--- src/rtl/rvfpga_axi_arb_pkg.sv ---
// Shared types for the two-master AXI RAM arbiter.
//  wr_state_t / rd_state_t : per-direction burst FSM states
//  RESP_*                  : AXI response encodings seen on B/R
//  rr_pick()               : 2-way round-robin selection
package rvfpga_axi_arb_pkg;

  typedef enum logic [1:0] {W_IDLE, W_ADDR, W_DATA, W_RESP} wr_state_t;
  typedef enum logic [1:0] {R_IDLE, R_ADDR, R_DATA}         rd_state_t;

  localparam logic [1:0] RESP_OKAY   = 2'b00;
  localparam logic [1:0] RESP_SLVERR = 2'b10;

  // A lone requester always wins; on a tie the pointer names the preferred master.
  function automatic logic rr_pick(input logic [1:0] req, input logic ptr);
    case (req)
      2'b01:   return 1'b0;
      2'b10:   return 1'b1;
      default: return ptr;
    endcase
  endfunction

endpackage

--- src/rtl/rr_arb2.sv ---
// Two-way round-robin picker with registered grant.
//  req_i     : request from master 0 (bit 0) and master 1 (bit 1)
//  load_i    : capture a new grant from req_i (arbiter idle and some request present)
//  advance_i : current burst finished; the other master becomes preferred on the next tie
//  gnt_o     : index of the master currently / last granted
module rr_arb2
  import rvfpga_axi_arb_pkg::*;
(
  input  logic       clk,
  input  logic       rstn,
  input  logic [1:0] req_i,
  input  logic       load_i,
  input  logic       advance_i,
  output logic       gnt_o
);

  logic gnt_q, gnt_d;
  logic ptr_q, ptr_d;   // 0: master 0 preferred on a tie

  // NOTE: combinational blocks assign every output a default first so no latch is inferred.
  always_comb begin
    gnt_d = gnt_q;
    ptr_d = ptr_q;
    if (load_i)    gnt_d = rr_pick(req_i, ptr_q);
    if (advance_i) ptr_d = ~gnt_q;
  end

  // NOTE: state registers use non-blocking assignments so all flops update together at the edge.
  always_ff @(posedge clk or negedge rstn) begin
    if (!rstn) begin
      gnt_q <= 1'b0;
      ptr_q <= 1'b0;
    end else begin
      gnt_q <= gnt_d;
      ptr_q <= ptr_d;
    end
  end

  assign gnt_o = gnt_q;

endmodule

--- src/rtl/axi_ram_arbiter2.sv ---
// Two-master to one-slave AXI4 arbiter in front of axi_ram.
//  s0_* / s1_* : AXI4 slave-side bundles from the core port and a second master
//  m_*         : AXI4 master-side bundle to the RAM
//  o_wr_gnt / o_rd_gnt   : master currently / last granted per direction
//  o_wr_busy / o_rd_busy : direction FSM not idle
// Writes and reads are arbitrated independently; one burst per direction in flight,
// grant re-decided only after the burst (B handshake / last R beat) completes.
module axi_ram_arbiter2
  import rvfpga_axi_arb_pkg::*;
#(
  parameter int ID_WIDTH   = 6,
  parameter int ADDR_WIDTH = 32,
  parameter int DATA_WIDTH = 64
) (
  input  logic                    clk,
  input  logic                    rstn,
  // master 0
  input  logic [ID_WIDTH-1:0]     s0_awid,
  input  logic [ADDR_WIDTH-1:0]   s0_awaddr,
  input  logic [7:0]              s0_awlen,
  input  logic [2:0]              s0_awsize,
  input  logic [1:0]              s0_awburst,
  input  logic                    s0_awvalid,
  output logic                    s0_awready,
  input  logic [DATA_WIDTH-1:0]   s0_wdata,
  input  logic [DATA_WIDTH/8-1:0] s0_wstrb,
  input  logic                    s0_wlast,
  input  logic                    s0_wvalid,
  output logic                    s0_wready,
  output logic [ID_WIDTH-1:0]     s0_bid,
  output logic [1:0]              s0_bresp,
  output logic                    s0_bvalid,
  input  logic                    s0_bready,
  input  logic [ID_WIDTH-1:0]     s0_arid,
  input  logic [ADDR_WIDTH-1:0]   s0_araddr,
  input  logic [7:0]              s0_arlen,
  input  logic [2:0]              s0_arsize,
  input  logic [1:0]              s0_arburst,
  input  logic                    s0_arvalid,
  output logic                    s0_arready,
  output logic [ID_WIDTH-1:0]     s0_rid,
  output logic [DATA_WIDTH-1:0]   s0_rdata,
  output logic [1:0]              s0_rresp,
  output logic                    s0_rlast,
  output logic                    s0_rvalid,
  input  logic                    s0_rready,
  // master 1
  input  logic [ID_WIDTH-1:0]     s1_awid,
  input  logic [ADDR_WIDTH-1:0]   s1_awaddr,
  input  logic [7:0]              s1_awlen,
  input  logic [2:0]              s1_awsize,
  input  logic [1:0]              s1_awburst,
  input  logic                    s1_awvalid,
  output logic                    s1_awready,
  input  logic [DATA_WIDTH-1:0]   s1_wdata,
  input  logic [DATA_WIDTH/8-1:0] s1_wstrb,
  input  logic                    s1_wlast,
  input  logic                    s1_wvalid,
  output logic                    s1_wready,
  output logic [ID_WIDTH-1:0]     s1_bid,
  output logic [1:0]              s1_bresp,
  output logic                    s1_bvalid,
  input  logic                    s1_bready,
  input  logic [ID_WIDTH-1:0]     s1_arid,
  input  logic [ADDR_WIDTH-1:0]   s1_araddr,
  input  logic [7:0]              s1_arlen,
  input  logic [2:0]              s1_arsize,
  input  logic [1:0]              s1_arburst,
  input  logic                    s1_arvalid,
  output logic                    s1_arready,
  output logic [ID_WIDTH-1:0]     s1_rid,
  output logic [DATA_WIDTH-1:0]   s1_rdata,
  output logic [1:0]              s1_rresp,
  output logic                    s1_rlast,
  output logic                    s1_rvalid,
  input  logic                    s1_rready,
  // slave (axi_ram)
  output logic [ID_WIDTH-1:0]     m_awid,
  output logic [ADDR_WIDTH-1:0]   m_awaddr,
  output logic [7:0]              m_awlen,
  output logic [2:0]              m_awsize,
  output logic [1:0]              m_awburst,
  output logic                    m_awvalid,
  input  logic                    m_awready,
  output logic [DATA_WIDTH-1:0]   m_wdata,
  output logic [DATA_WIDTH/8-1:0] m_wstrb,
  output logic                    m_wlast,
  output logic                    m_wvalid,
  input  logic                    m_wready,
  input  logic [ID_WIDTH-1:0]     m_bid,
  input  logic [1:0]              m_bresp,
  input  logic                    m_bvalid,
  output logic                    m_bready,
  output logic [ID_WIDTH-1:0]     m_arid,
  output logic [ADDR_WIDTH-1:0]   m_araddr,
  output logic [7:0]              m_arlen,
  output logic [2:0]              m_arsize,
  output logic [1:0]              m_arburst,
  output logic                    m_arvalid,
  input  logic                    m_arready,
  input  logic [ID_WIDTH-1:0]     m_rid,
  input  logic [DATA_WIDTH-1:0]   m_rdata,
  input  logic [1:0]              m_rresp,
  input  logic                    m_rlast,
  input  logic                    m_rvalid,
  output logic                    m_rready,
  // debug
  output logic                    o_wr_gnt,
  output logic                    o_rd_gnt,
  output logic                    o_wr_busy,
  output logic                    o_rd_busy
);

  wr_state_t wr_state_q, wr_state_d;
  rd_state_t rd_state_q, rd_state_d;
  logic      wr_gnt, wr_load, wr_adv;
  logic      rd_gnt, rd_load, rd_adv;

  rr_arb2 u_wr_arb (
    .clk       (clk),
    .rstn      (rstn),
    .req_i     ({s1_awvalid, s0_awvalid}),
    .load_i    (wr_load),
    .advance_i (wr_adv),
    .gnt_o     (wr_gnt)
  );

  rr_arb2 u_rd_arb (
    .clk       (clk),
    .rstn      (rstn),
    .req_i     ({s1_arvalid, s0_arvalid}),
    .load_i    (rd_load),
    .advance_i (rd_adv),
    .gnt_o     (rd_gnt)
  );

  // Payload muxes follow the grant unconditionally; only valid/ready are state-gated.
  assign m_awid    = wr_gnt ? s1_awid    : s0_awid;
  assign m_awaddr  = wr_gnt ? s1_awaddr  : s0_awaddr;
  assign m_awlen   = wr_gnt ? s1_awlen   : s0_awlen;
  assign m_awsize  = wr_gnt ? s1_awsize  : s0_awsize;
  assign m_awburst = wr_gnt ? s1_awburst : s0_awburst;
  assign m_wdata   = wr_gnt ? s1_wdata   : s0_wdata;
  assign m_wstrb   = wr_gnt ? s1_wstrb   : s0_wstrb;
  assign m_wlast   = wr_gnt ? s1_wlast   : s0_wlast;
  assign m_arid    = rd_gnt ? s1_arid    : s0_arid;
  assign m_araddr  = rd_gnt ? s1_araddr  : s0_araddr;
  assign m_arlen   = rd_gnt ? s1_arlen   : s0_arlen;
  assign m_arsize  = rd_gnt ? s1_arsize  : s0_arsize;
  assign m_arburst = rd_gnt ? s1_arburst : s0_arburst;

  assign s0_bid   = m_bid;
  assign s1_bid   = m_bid;
  assign s0_bresp = m_bresp;
  assign s1_bresp = m_bresp;
  assign s0_rid   = m_rid;
  assign s1_rid   = m_rid;
  assign s0_rdata = m_rdata;
  assign s1_rdata = m_rdata;
  assign s0_rresp = m_rresp;
  assign s1_rresp = m_rresp;
  assign s0_rlast = m_rlast;
  assign s1_rlast = m_rlast;

  always_comb begin
    wr_state_d = wr_state_q;
    wr_load    = 1'b0;
    wr_adv     = 1'b0;
    m_awvalid  = 1'b0;
    m_wvalid   = 1'b0;
    m_bready   = 1'b0;
    s0_awready = 1'b0;
    s1_awready = 1'b0;
    s0_wready  = 1'b0;
    s1_wready  = 1'b0;
    s0_bvalid  = 1'b0;
    s1_bvalid  = 1'b0;
    case (wr_state_q)
      W_IDLE: begin
        if (s0_awvalid || s1_awvalid) begin
          wr_load    = 1'b1;
          wr_state_d = W_ADDR;
        end
      end
      W_ADDR: begin
        m_awvalid  = wr_gnt ? s1_awvalid : s0_awvalid;
        s0_awready = !wr_gnt && m_awready;
        s1_awready =  wr_gnt && m_awready;
        if (m_awvalid && m_awready) wr_state_d = W_DATA;
      end
      W_DATA: begin
        m_wvalid  = wr_gnt ? s1_wvalid : s0_wvalid;
        s0_wready = !wr_gnt && m_wready;
        s1_wready =  wr_gnt && m_wready;
        if (m_wvalid && m_wready && m_wlast) wr_state_d = W_RESP;
      end
      W_RESP: begin
        m_bready  = wr_gnt ? s1_bready : s0_bready;
        s0_bvalid = !wr_gnt && m_bvalid;
        s1_bvalid =  wr_gnt && m_bvalid;
        if (m_bvalid && m_bready) begin
          wr_adv     = 1'b1;
          wr_state_d = W_IDLE;
        end
      end
      default: wr_state_d = W_IDLE;
    endcase
  end

  always_comb begin
    rd_state_d = rd_state_q;
    rd_load    = 1'b0;
    rd_adv     = 1'b0;
    m_arvalid  = 1'b0;
    m_rready   = 1'b0;
    s0_arready = 1'b0;
    s1_arready = 1'b0;
    s0_rvalid  = 1'b0;
    s1_rvalid  = 1'b0;
    case (rd_state_q)
      R_IDLE: begin
        if (s0_arvalid || s1_arvalid) begin
          rd_load    = 1'b1;
          rd_state_d = R_ADDR;
        end
      end
      R_ADDR: begin
        m_arvalid  = rd_gnt ? s1_arvalid : s0_arvalid;
        s0_arready = !rd_gnt && m_arready;
        s1_arready =  rd_gnt && m_arready;
        if (m_arvalid && m_arready) rd_state_d = R_DATA;
      end
      R_DATA: begin
        m_rready  = rd_gnt ? s1_rready : s0_rready;
        s0_rvalid = !rd_gnt && m_rvalid;
        s1_rvalid =  rd_gnt && m_rvalid;
        if (m_rvalid && m_rready && m_rlast) begin
          rd_adv     = 1'b1;
          rd_state_d = R_IDLE;
        end
      end
      default: rd_state_d = R_IDLE;
    endcase
  end

  // Reset abandons any in-flight burst; all handshake outputs decode from state, so they drop with it.
  always_ff @(posedge clk or negedge rstn) begin
    if (!rstn) begin
      wr_state_q <= W_IDLE;
      rd_state_q <= R_IDLE;
    end else begin
      wr_state_q <= wr_state_d;
      rd_state_q <= rd_state_d;
    end
  end

  assign o_wr_gnt  = wr_gnt;
  assign o_rd_gnt  = rd_gnt;
  assign o_wr_busy = (wr_state_q != W_IDLE);
  assign o_rd_busy = (rd_state_q != R_IDLE);

endmodule

--- config.mk ---
export PLATFORM = asap7
export DESIGN_NAME = axi_ram_arbiter2
export DESIGN_NICKNAME = d
export VERILOG_FILES = /design/src/rtl/rvfpga_axi_arb_pkg.sv /design/src/rtl/rr_arb2.sv /design/src/rtl/axi_ram_arbiter2.sv
export SDC_FILE = /design/constraint.sdc
export NUM_CORES = 1
export LEC_CHECK = 0
export BUFFER_PORTS_ARGS = -buffer_cell BUFx2_ASAP7_75t_R
export CAP_MARGIN = 20
export CORE_AREA = 1 1 26.8 27
export CORNER = TC
export DETAILED_ROUTE_END_ITERATION = 10
export DIE_AREA = 0 0 27.8 28
export PLACE_DENSITY = 0.39
export REMOVE_ABC_BUFFERS = 1
export SYNTH_ARGS = -nofsm -noshare
export SYNTH_HDL_FRONTEND = slang
export SYNTH_SLANG_ARGS = --single-unit
--- constraint.sdc ---
# times in ps, capacitances in fF
create_clock -name clk -period 330 [get_ports clk]
set_clock_uncertainty 15 [all_clocks]
set_input_delay 99 -clock clk [delete_from_list [all_inputs] [get_ports clk]]
set_output_delay 99 -clock clk [all_outputs]
set_load 5 [all_outputs]
==> flow_metrics.tcl, run 1 <==
set metrics [dict create \
    outcome "complete, but fails checks" \
    failed_checks "setup timing" \
    globalRoutem4Util_pct 13.76 \
    layout-drive-gt1-share_pct 76.76 \
    critPathTopFamily "buffers and inverters" \
    grt_usage_pct 8.084 \
    cp_common_cell "BUFx3" \
    via_count 8095 \
    wl_um 5683 \
    die_h_um 28 \
    syn-instance-count 633 \
    root_buffer "BUFx8" \
    hold_viol 0 \
    hpwl_um 4995 \
    viasPerCell 6.251 \
    crit_chain "BUFx3, INVx6, BUFx12f, AO21x1, AND3x1, BUFx3" \
    maxSlewHeadroom_pct 78.37 \
    synth_top_area_share_pct 29.17 \
    m3_usage_pct 8.944 \
    multi_input_area_um2 39.00 \
    grt_start_max_net_pins 38 \
    path_max_fanout 6 \
    grt-ovfl-total 0 \
    min_path_type "flip-flop to flip-flop" \
    pre_cts_slack_ps -8.265 \
    grt_pass1_wl_um 6920 \
    cp-startpoint "u_wr_arb.gnt_o" \
    grt_pass1_vias 7779 \
    core_area_um2 667.6 \
    combPwrFrac_pct 95.1 \
    synth.most_common_cell "BUFx2" \
    tightest_slew_ps 69.21 \
    io_pins 804 \
    worstSkewPairLatency_ps 42 \
    register_area_um2 3.033 \
    fillers 2870 \
    postLayoutSetupSlackWorst_ps -47.58 \
    ant_nets 0 \
    fin_crit_sh_pct 114.4 \
    initial_core_util_pct 8.266 \
    io_buffers 563 \
    rsz0062_at_grt "true" \
    start_kind "flip-flop" \
    ctsHoldBuffers 0 \
    cpMaxStageDelayCell "DFFASRHQNx1" \
    drv_cap 0 \
    dr.pass1.iters 4 \
    avgSynthCellArea_um2 0.08718 \
    end_kind "output port" \
    yosys-top-cells-area "AND2x2, AO21x1, BUFx2" \
    ys.warnings.count 1 \
    synth_top_flop_cell "DFFASRHQNx1" \
    layout_min_cycle_time_ps 377.6 \
    htreeDepth 1 \
    synth_top_area_cell "AND2x2" \
    r2r_start "u_wr_arb.gnt_o" \
    grt-busiest-layer "M4" \
    cts_tree "built" \
    fin_cells 1295 \
    wl_per_cell_um 4.388 \
    die_w_um 27.80 \
    internal_power_mw 1.141 \
    final_core_util_pct 15.48 \
    clkPwrFrac_pct 1.8 \
    power.net_switching_mw 1.152 \
    synth_common_cells "BUFx2, AND2x2, AO21x1" \
    critical_path_buf_inv_count 4 \
    leakagePower_nw 98.65 \
    dp_cells 1268 \
    yosysSeqAreaShare_pct 5.495 \
    ys_ff_latch 8 \
    drc_errors 0 \
    min_from "u_wr_arb.ptr_q" \
    critPathArrivalTime_ps 264 \
    gp_congestion 0.6318 \
    setup_viol 192 \
    synth_cell_types 23 \
    crit_required_ps 216 \
    vdd_ir_drop_max_mv 4.236 \
    dr.first_iter.drc_count 73 \
    row_count 96 \
    syn_to_final_growth_pct 87.29 \
    synth_area_um2 55.19 \
    worstSetupPathType "flip-flop to output port" \
    seqPwrFrac_pct 3.1 \
    cts_inserted_buffers 3 \
    netSwitchingFraction_pct 50.23 \
    clk_pin_slew_ps 11 \
    grtUsagem2_pct 10.32 \
    max_stage_delay_ps 73 \
    final_nets 1504 \
    die_area_um2 778.4 \
    final_max_slew_viol_count 0 \
    fin_total_pwr_mw 2.293 \
    diodes 0 \
    cts_buffer_depth 2 \
    ys_async_sr_fraction_pct 100.0 \
    tns_ps -7080 \
    cts_sinks 8 \
    fmax_mhz 2648 \
    power.density_mw_per_mm2 22190 \
]
## per-stage QoR
step / hold WS [ps] / area (um2)
floorplan: 41.01 / 40.21
global placement: 43.07 / 91.61
global route: 42.57 / 103.4
finish: 42.43 / 103.4
detailed placement: 42.86 / 91.61
CTS: 42.85 / 96.52
## timing repair
| action | CTS | global route |
|---|---|---|
| cloned | 3 | 11 |
| setup endpoints to repair | 191 | 192 |
| resized for setup | 138 | 148 |
| setup buffers | 7 | 4 |
| pin swaps | 7 | 45 |
## cells in the final DEF, fill, tap and decap left out, drive strengths merged
master / count
AOI22: 1
AND3: 9
DFFASRHQN: 8
AO21: 183
TIEHI: 8
NAND3: 2
AND5: 1
AND4: 8
INV: 12
BUF: 618
AOI21: 3
OAI21: 1
OA21: 1
OAI22: 1
NAND2: 3
AND2: 184
AO32: 1
OR3: 6
NOR2: 4
## worst reg2reg max path: cells and delay by family, from the launching register on
kind | cells | stage delay (ps)
AOI/OAI and AO/OA | 2 | 55
and+or+nand+nor | 1 | 20
DFF | 1 | 71
buffers and inverters | 5 | 105
## kinds of logic after synthesis
family,count (synthesis),share of synthesized area (%)
AND/OR/NAND/NOR,217,35.03
buffers and inverters,216,28.61
AO/OA/AOI/OAI,191,30.78
flip-flops,8,5.495
other,1,0.07926
## final cells by class
| cell class | count | area share [%] |
|---|---|---|
| clock buffer | 3 | 0.5078 |
| inverter | 11 | 0.6912 |
| multi-input combinational | 408 | 37.73 |
| sequential | 8 | 2.934 |
| tap | 241 | 6.799 |
| tie | 8 | 0.3386 |
| timing repair buffer | 615 | 50.91 |
| timing repair inverter | 1 | 0.08464 |
## registers in the layout, summed over array words and instances (netlist names)
register	cells
rd_state_q	2
wr_state_q	2
u_rd_arb.gnt_o	1
u_rd_arb.ptr_q	1
u_wr_arb.ptr_q	1
u_wr_arb.gnt_o	1
## power by group through the flow
stage	clock (mW)	combinational, mW	sequential [mW]
after detailed placement	0	1.80	0.0692
final	0.0419	2.18	0.0706
after global routing	0.0446	2.25	0.0717
after global placement	0	1.80	0.0688
after floorplan	0	1.06	0.130
after CTS	0.0431	1.97	0.0698
## path summary, 6_finish.rpt
check / cells after the start / slack (ps) / endpoint
min: 1 / 42 / u_wr_arb.ptr_q
min reg2reg: 1 / 42 / u_wr_arb.ptr_q
min in group asynchronous: 1 / 43 / rd_state_q[1]
max reg2reg: 8 / 47 / wr_state_q[0]
max in group asynchronous: 1 / 247 / wr_state_q[1]
max: 6 / -48 / m_awvalid
## routing by layer
| metal | vias to the layer above | routed length (um) | part of all wire [%] |
|---|---|---|---|
| M2 | 3564 | 1297 | 23 |
| M1 | 2747 | - | - |
| M3 | 1059 | 1479 | 26 |
| M5 | 139 | 698 | 12 |
| M6 | 10 | 452 | 8.0 |
| M4 | 576 | 1753 | 31 |
| M7 | - | 1 | 0.018 |
(Power assumes the default switching activity.)
==> run 2: changes to the inputs <==
RECOVER_POWER = 100   (was default)
==> flow_metrics.tcl, run 2 (synthesized netlist as in run 1, its figures left out) <==
set metrics [dict create \
    tns_ps -7230 \
    io_buffers 563 \
    grt-busiest-layer "M4" \
    gp_congestion 0.6318 \
    die_h_um 28 \
    m3_usage_pct 8.944 \
    final_common_cell "BUFx2" \
    drv_cap 0 \
    critPathTopFamily "buffers and inverters" \
    initial_core_util_pct 8.266 \
    wl_um 5684 \
    whs_ps 42.43 \
    row_count 96 \
    final_max_slew_viol_count 0 \
    cp_common_cell "BUFx3" \
    cp.depth 6 \
    crit_required_ps 216 \
    root_buffer "BUFx8" \
    cts_inserted_buffers 3 \
    syn_to_final_growth_pct 87.24 \
    grt_pass1_wl_um 6920 \
    layout_min_cycle_time_ps 377.6 \
    start_kind "flip-flop" \
    reg.largest.list "rd_state_q (2), wr_state_q (2)" \
    setup_viol 192 \
    path_max_fanout 6 \
    grt_start_max_net_pins 38 \
    worstSetupPathType "flip-flop to output port" \
    grt_usage_pct 8.084 \
    fillers 2871 \
    cp-startpoint "u_wr_arb.gnt_o" \
    tightest_slew_ps 70.37 \
    failed_checks "setup timing" \
    cts_buffer_depth 2 \
    end_kind "output port" \
    leakagePower_nw 98.58 \
    cts_sinks 8 \
    endpoint "m_awvalid" \
    rrSetupSlack_ps 47 \
    via_count 8111 \
    viasPerCell 6.263 \
    final_nets 1504 \
    fin_crit_sh_pct 114.4 \
    hold_viol 0 \
    globalRoutem4Util_pct 13.76 \
    drc_errors 0 \
    min_from "u_wr_arb.ptr_q" \
    reg2reg_to "wr_state_q[0]" \
    io_pins 804 \
    die_w_um 27.80 \
    postLayoutSetupSlackWorst_ps -47.58 \
    cts_tree "built" \
    core_area_um2 667.6 \
    worstSkewPairLatency_ps 42 \
    vdd_ir_drop_max_mv 4.236 \
    rsz0062_at_grt "true" \
    r2r_start "u_wr_arb.gnt_o" \
    crit_chain "BUFx3, INVx6, BUFx12f, AO21x1, AND3x1, BUFx3" \
    critical_path_buf_inv_count 4 \
    ant_nets 0 \
    maxSlewHeadroom_pct 78.01 \
    power.density_mw_per_mm2 22180 \
    grtUsagem2_pct 10.32 \
    min_path_type "flip-flop to flip-flop" \
    outcome "complete, but fails checks" \
    grt-ovfl-total 0 \
    reg2reg_depth 8 \
    dr.pass1.iters 4 \
    die_area_um2 778.4 \
    max_stage_delay_ps 73 \
    htreeDepth 1 \
    cpMaxStageDelayCell "DFFASRHQNx1" \
    critPathArrivalTime_ps 264 \
    wl_per_cell_um 4.389 \
    fmax_mhz 2648 \
    diodes 0 \
    clk_pin_slew_ps 11 \
    grt_pass1_vias 7779 \
    dr.first_iter.drc_count 71 \
    layout_common_cells "BUFx2, AO21x1, BUFx3" \
    hpwl_um 4995 \
    layout-drive-gt1-share_pct 76.76 \
]
run 2: changes by cell type in the layout (fill, tap and decap cells not counted):
cell and delta:
BUFx2 +2, BUFx3 -2
run 2: worst min path at each step:
stage | slack (ps) | to | depth (start not counted)
2_1_floorplan | 41 | u_wr_arb.ptr_q | 1
3_3_place_gp | 43 | u_wr_arb.ptr_q | 1
3_5_place_dp | 43 | u_wr_arb.ptr_q | 1
4_1_cts | 43 | u_wr_arb.ptr_q | 1
5_1_grt | 43 | rd_state_q[1] | 1
6_report | 42 | u_wr_arb.ptr_q | 1
run 2: repair_timing:
action,CTS,global route
gates resized for setup,138,148
hold buffers,0,0
setup buffers,7,4
cloned,3,11
pin swaps,7,45
endpoints found under the setup margin,191,192
run 2: area by class of cell:
| cell class | instances | area [um2] | share of cell area (%) |
|---|---|---|---|
| Timing Repair inverter | 1 | 0.08748 | 0.08466 |
| Timing Repair Buffer | 615 | 52.59 | 50.90 |
| Clock buffer | 3 | 0.5249 | 0.5080 |
| Multi-Input combinational cell | 408 | 39.00 | 37.75 |
| Inverter | 11 | 0.7144 | 0.6914 |
| Tie cell | 8 | 0.3499 | 0.3386 |
| Sequential cell | 8 | 3.033 | 2.935 |
| Tap cell | 241 | 7.028 | 6.801 |
run 2: layer usage:
layer / wire, um / part of all wire, %
M4: 1754 / 31
M7: 1 / 0.018
M3: 1479 / 26
M6: 452 / 8.0
M2: 1297 / 23
M5: 698 / 12
run 2: stage by stage:
| stage | instance area, um2 | util, % | setup WS (ps) | instances | total power [mW] |
|---|---|---|---|---|---|
| after global placement | 91.61 | 13.72 | -7.337 | 1268 | 1.874 |
| final | 103.3 | 15.48 | -47.58 | 1295 | 2.292 |
| after floorplan | 40.21 | - | -545.6 | 435 | 1.190 |
| after global routing | 103.3 | 15.48 | -57.51 | 1295 | 2.368 |
| after detailed placement | 91.61 | 13.72 | -8.265 | 1268 | 1.869 |
| after CTS | 96.52 | 14.46 | -50.64 | 1281 | 2.087 |
run 2: worst register-to-register path: stages (launching register included):
cell	delay (ps)
DFFASRHQNx1	71
BUFx3	32
INVx6	14
BUFx12f	22
AO21x1	28
BUFx3	20
BUFx3	17
NAND3x1	20
AO32x1	27
run 2: power by group:
part / leakage (nW) / internal [mW] / total [mW] / switching, mW
clock network: 0.716 / 0.0307 / 0.0419 / 0.0112
logic: 96.4 / 1.06 / 2.18 / 1.12
registers: 1.46 / 0.0509 / 0.0705 / 0.0196
total: 98.6 / 1.14 / 2.29 / 1.15
==> run 3: changes to the inputs <==
CELL_PAD_IN_SITES_DETAIL_PLACEMENT = 1   (was default)
CELL_PAD_IN_SITES_GLOBAL_PLACEMENT = 1   (was default)
CORE_AREA = 1 1 26.9 27.1   (was 1 1 26.8 27)
DIE_AREA = 0 0 27.9 28.1   (was 0 0 27.8 28)
PLACE_DENSITY = 0.54   (was 0.39)
clock period = 390 ps   (was 330 ps; I/O delays follow)
==> flow_metrics.tcl, run 3 (synthesized netlist as in run 1, its figures left out) <==
set metrics [dict create \
    outcome "complete, but fails checks" \
    failed_checks "setup timing" \
    grt_pass1_wl_um 7178 \
    layout_min_cycle_time_ps 397.1 \
    grt_start_max_net_pins 55 \
    wl_m2_um 1437 \
    grt-ovfl-total 0 \
    setup_viol 81 \
    die_w_um 27.90 \
    start_kind "flip-flop" \
    layout_common_cells "BUFx2, AO21x1, AND2x2" \
    min_path_type "flip-flop to flip-flop" \
    viasPerCell 6.214 \
    cts_sinks 8 \
    htreeDepth 1 \
    cp-startpoint "u_wr_arb.gnt_o" \
    rrSetupSlack_ps 128 \
    grt_usage_pct 8.390 \
    io_buffers 563 \
    tightest_slew_ps 95.76 \
    dr.first_iter.drc_count 87 \
    m3_length_um 1580 \
    final_common_cell "BUFx2" \
    gp_congestion 0.6553 \
    cts_inserted_buffers 3 \
    final_max_slew_viol_count 0 \
    critPathArrivalTime_ps 265 \
    final_nets 1486 \
    critPathTopFamily "buffers and inverters" \
    ctsHoldBuffers 0 \
    vdd_ir_drop_max_mv 3.563 \
    wl_m4_um 1852 \
    power.density_mw_per_mm2 18440 \
    rsz0062_at_grt "true" \
    drv_cap 0 \
    min_from "u_wr_arb.ptr_q" \
    path_max_fanout 19 \
    initial_core_util_pct 8.231 \
    cts_tree "built" \
    diodes 0 \
    die_area_um2 784.0 \
    io_pins 804 \
    hpwl_um 5328 \
    maxSlewHeadroom_pct 70.07 \
    root_buffer "BUFx8" \
    worstSkewPairLatency_ps 42 \
    leakagePower_nw 92.27 \
    wl_um 5973 \
    worstSetupPathType "flip-flop to output port" \
    max_stage_delay_ps 58 \
    ant_nets 0 \
    hold_viol 0 \
    dr.pass1.iters 4 \
    reg.largest.list "rd_state_q (2), wr_state_q (2)" \
    die_h_um 28.10 \
    wl_per_cell_um 4.677 \
    grt_pass1_vias 7782 \
    syn_to_final_growth_pct 80.77 \
    r2r_start "u_wr_arb.gnt_o" \
    cts_buffer_depth 2 \
    critical_path_buf_inv_count 5 \
    crit_required_ps 258 \
    row_count 96 \
    fin_crit_sh_pct 101.8 \
    core_area_um2 670.4 \
    fmax_mhz 2518 \
    whs_ps 43.81 \
    crit_chain "BUFx6f, BUFx6f, BUFx12f, BUFx12f, AND2x2, AO21x1, BUFx3" \
    clk_pin_slew_ps 10 \
    postLayoutSetupSlackWorst_ps -7.137 \
    cpMaxStageDelayCell "DFFASRHQNx1" \
    layout-drive-gt1-share_pct 76.35 \
    end_kind "output port" \
    via_count 7935 \
    drc_errors 0 \
    tns_ps -221.9 \
]
==> run 3: routing by layer <==
metal,share of wire [%],track usage [%],vias to the layer above
M1,-,-,2711
M2,24,10.99,3576
M3,26,9.361,949
M4,31,14.67,545
M5,12,5.562,136
M6,6.5,5.538,18
M7,0.033,0,-
==> run 3: power breakdown <==
group / leakage [nW] / total, mW / switching (mW) / internal (mW)
Combinational: 90.1 / 1.74 / 0.928 / 0.816
Clock: 0.716 / 0.0354 / 0.00949 / 0.0260
Sequential: 1.46 / 0.0597 / 0.0166 / 0.0431
Total: 92.3 / 1.84 / 0.954 / 0.885
==> run 3: path summary, 6_finish.rpt <==
check                                 endpoint  cells past startpoint
worst min register to register  u_wr_arb.ptr_q                      1
worst max register to register   wr_state_q[0]                      8
worst max-delay path                m_awlen[0]                      7
worst min-delay path            u_wr_arb.ptr_q                      1
min in group asynchronous       u_rd_arb.gnt_o                      1
max in group asynchronous        wr_state_q[1]                      1
==> run 3: repair_timing <==
| item | 4_1_cts | 5_1_grt |
|---|---|---|
| setup buffers | 4 | 5 |
| endpoints found under the setup margin | 183 | 149 |
| endpoints found under the hold margin | 0 | 0 |
| gates resized for setup | 65 | 98 |
| gates cloned | 2 | 10 |
| pin swaps | 25 | 22 |
==> run 3: final cells by class <==
type | instances | area (um2)
clock buffers | 3 | 0.5249
multi-input cells | 408 | 38.96
repair buffers | 598 | 49.31
flip-flops and latches | 8 | 3.033
inverters | 11 | 0.5540
tie cells | 8 | 0.3499
well taps | 241 | 7.028
fillers | 3314 | 570.7
==> run 3: through the flow <==
stage | total power [mW] | setup WS [ps] | cell area, um2 | utilization (%) | std cells
final | 1.840 | -7.137 | 99.76 | 14.88 | 1277
after global routing | 1.907 | -16.56 | 99.76 | 14.88 | 1277
after CTS | 1.680 | -6.084 | 94.04 | 14.03 | 1262
after detailed placement | 1.557 | 3.106 | 90.32 | 13.47 | 1254
after global placement | 1.553 | 3.529 | 90.32 | 13.47 | 1254
after floorplan | 1.106 | -503.6 | 40.21 | - | 435
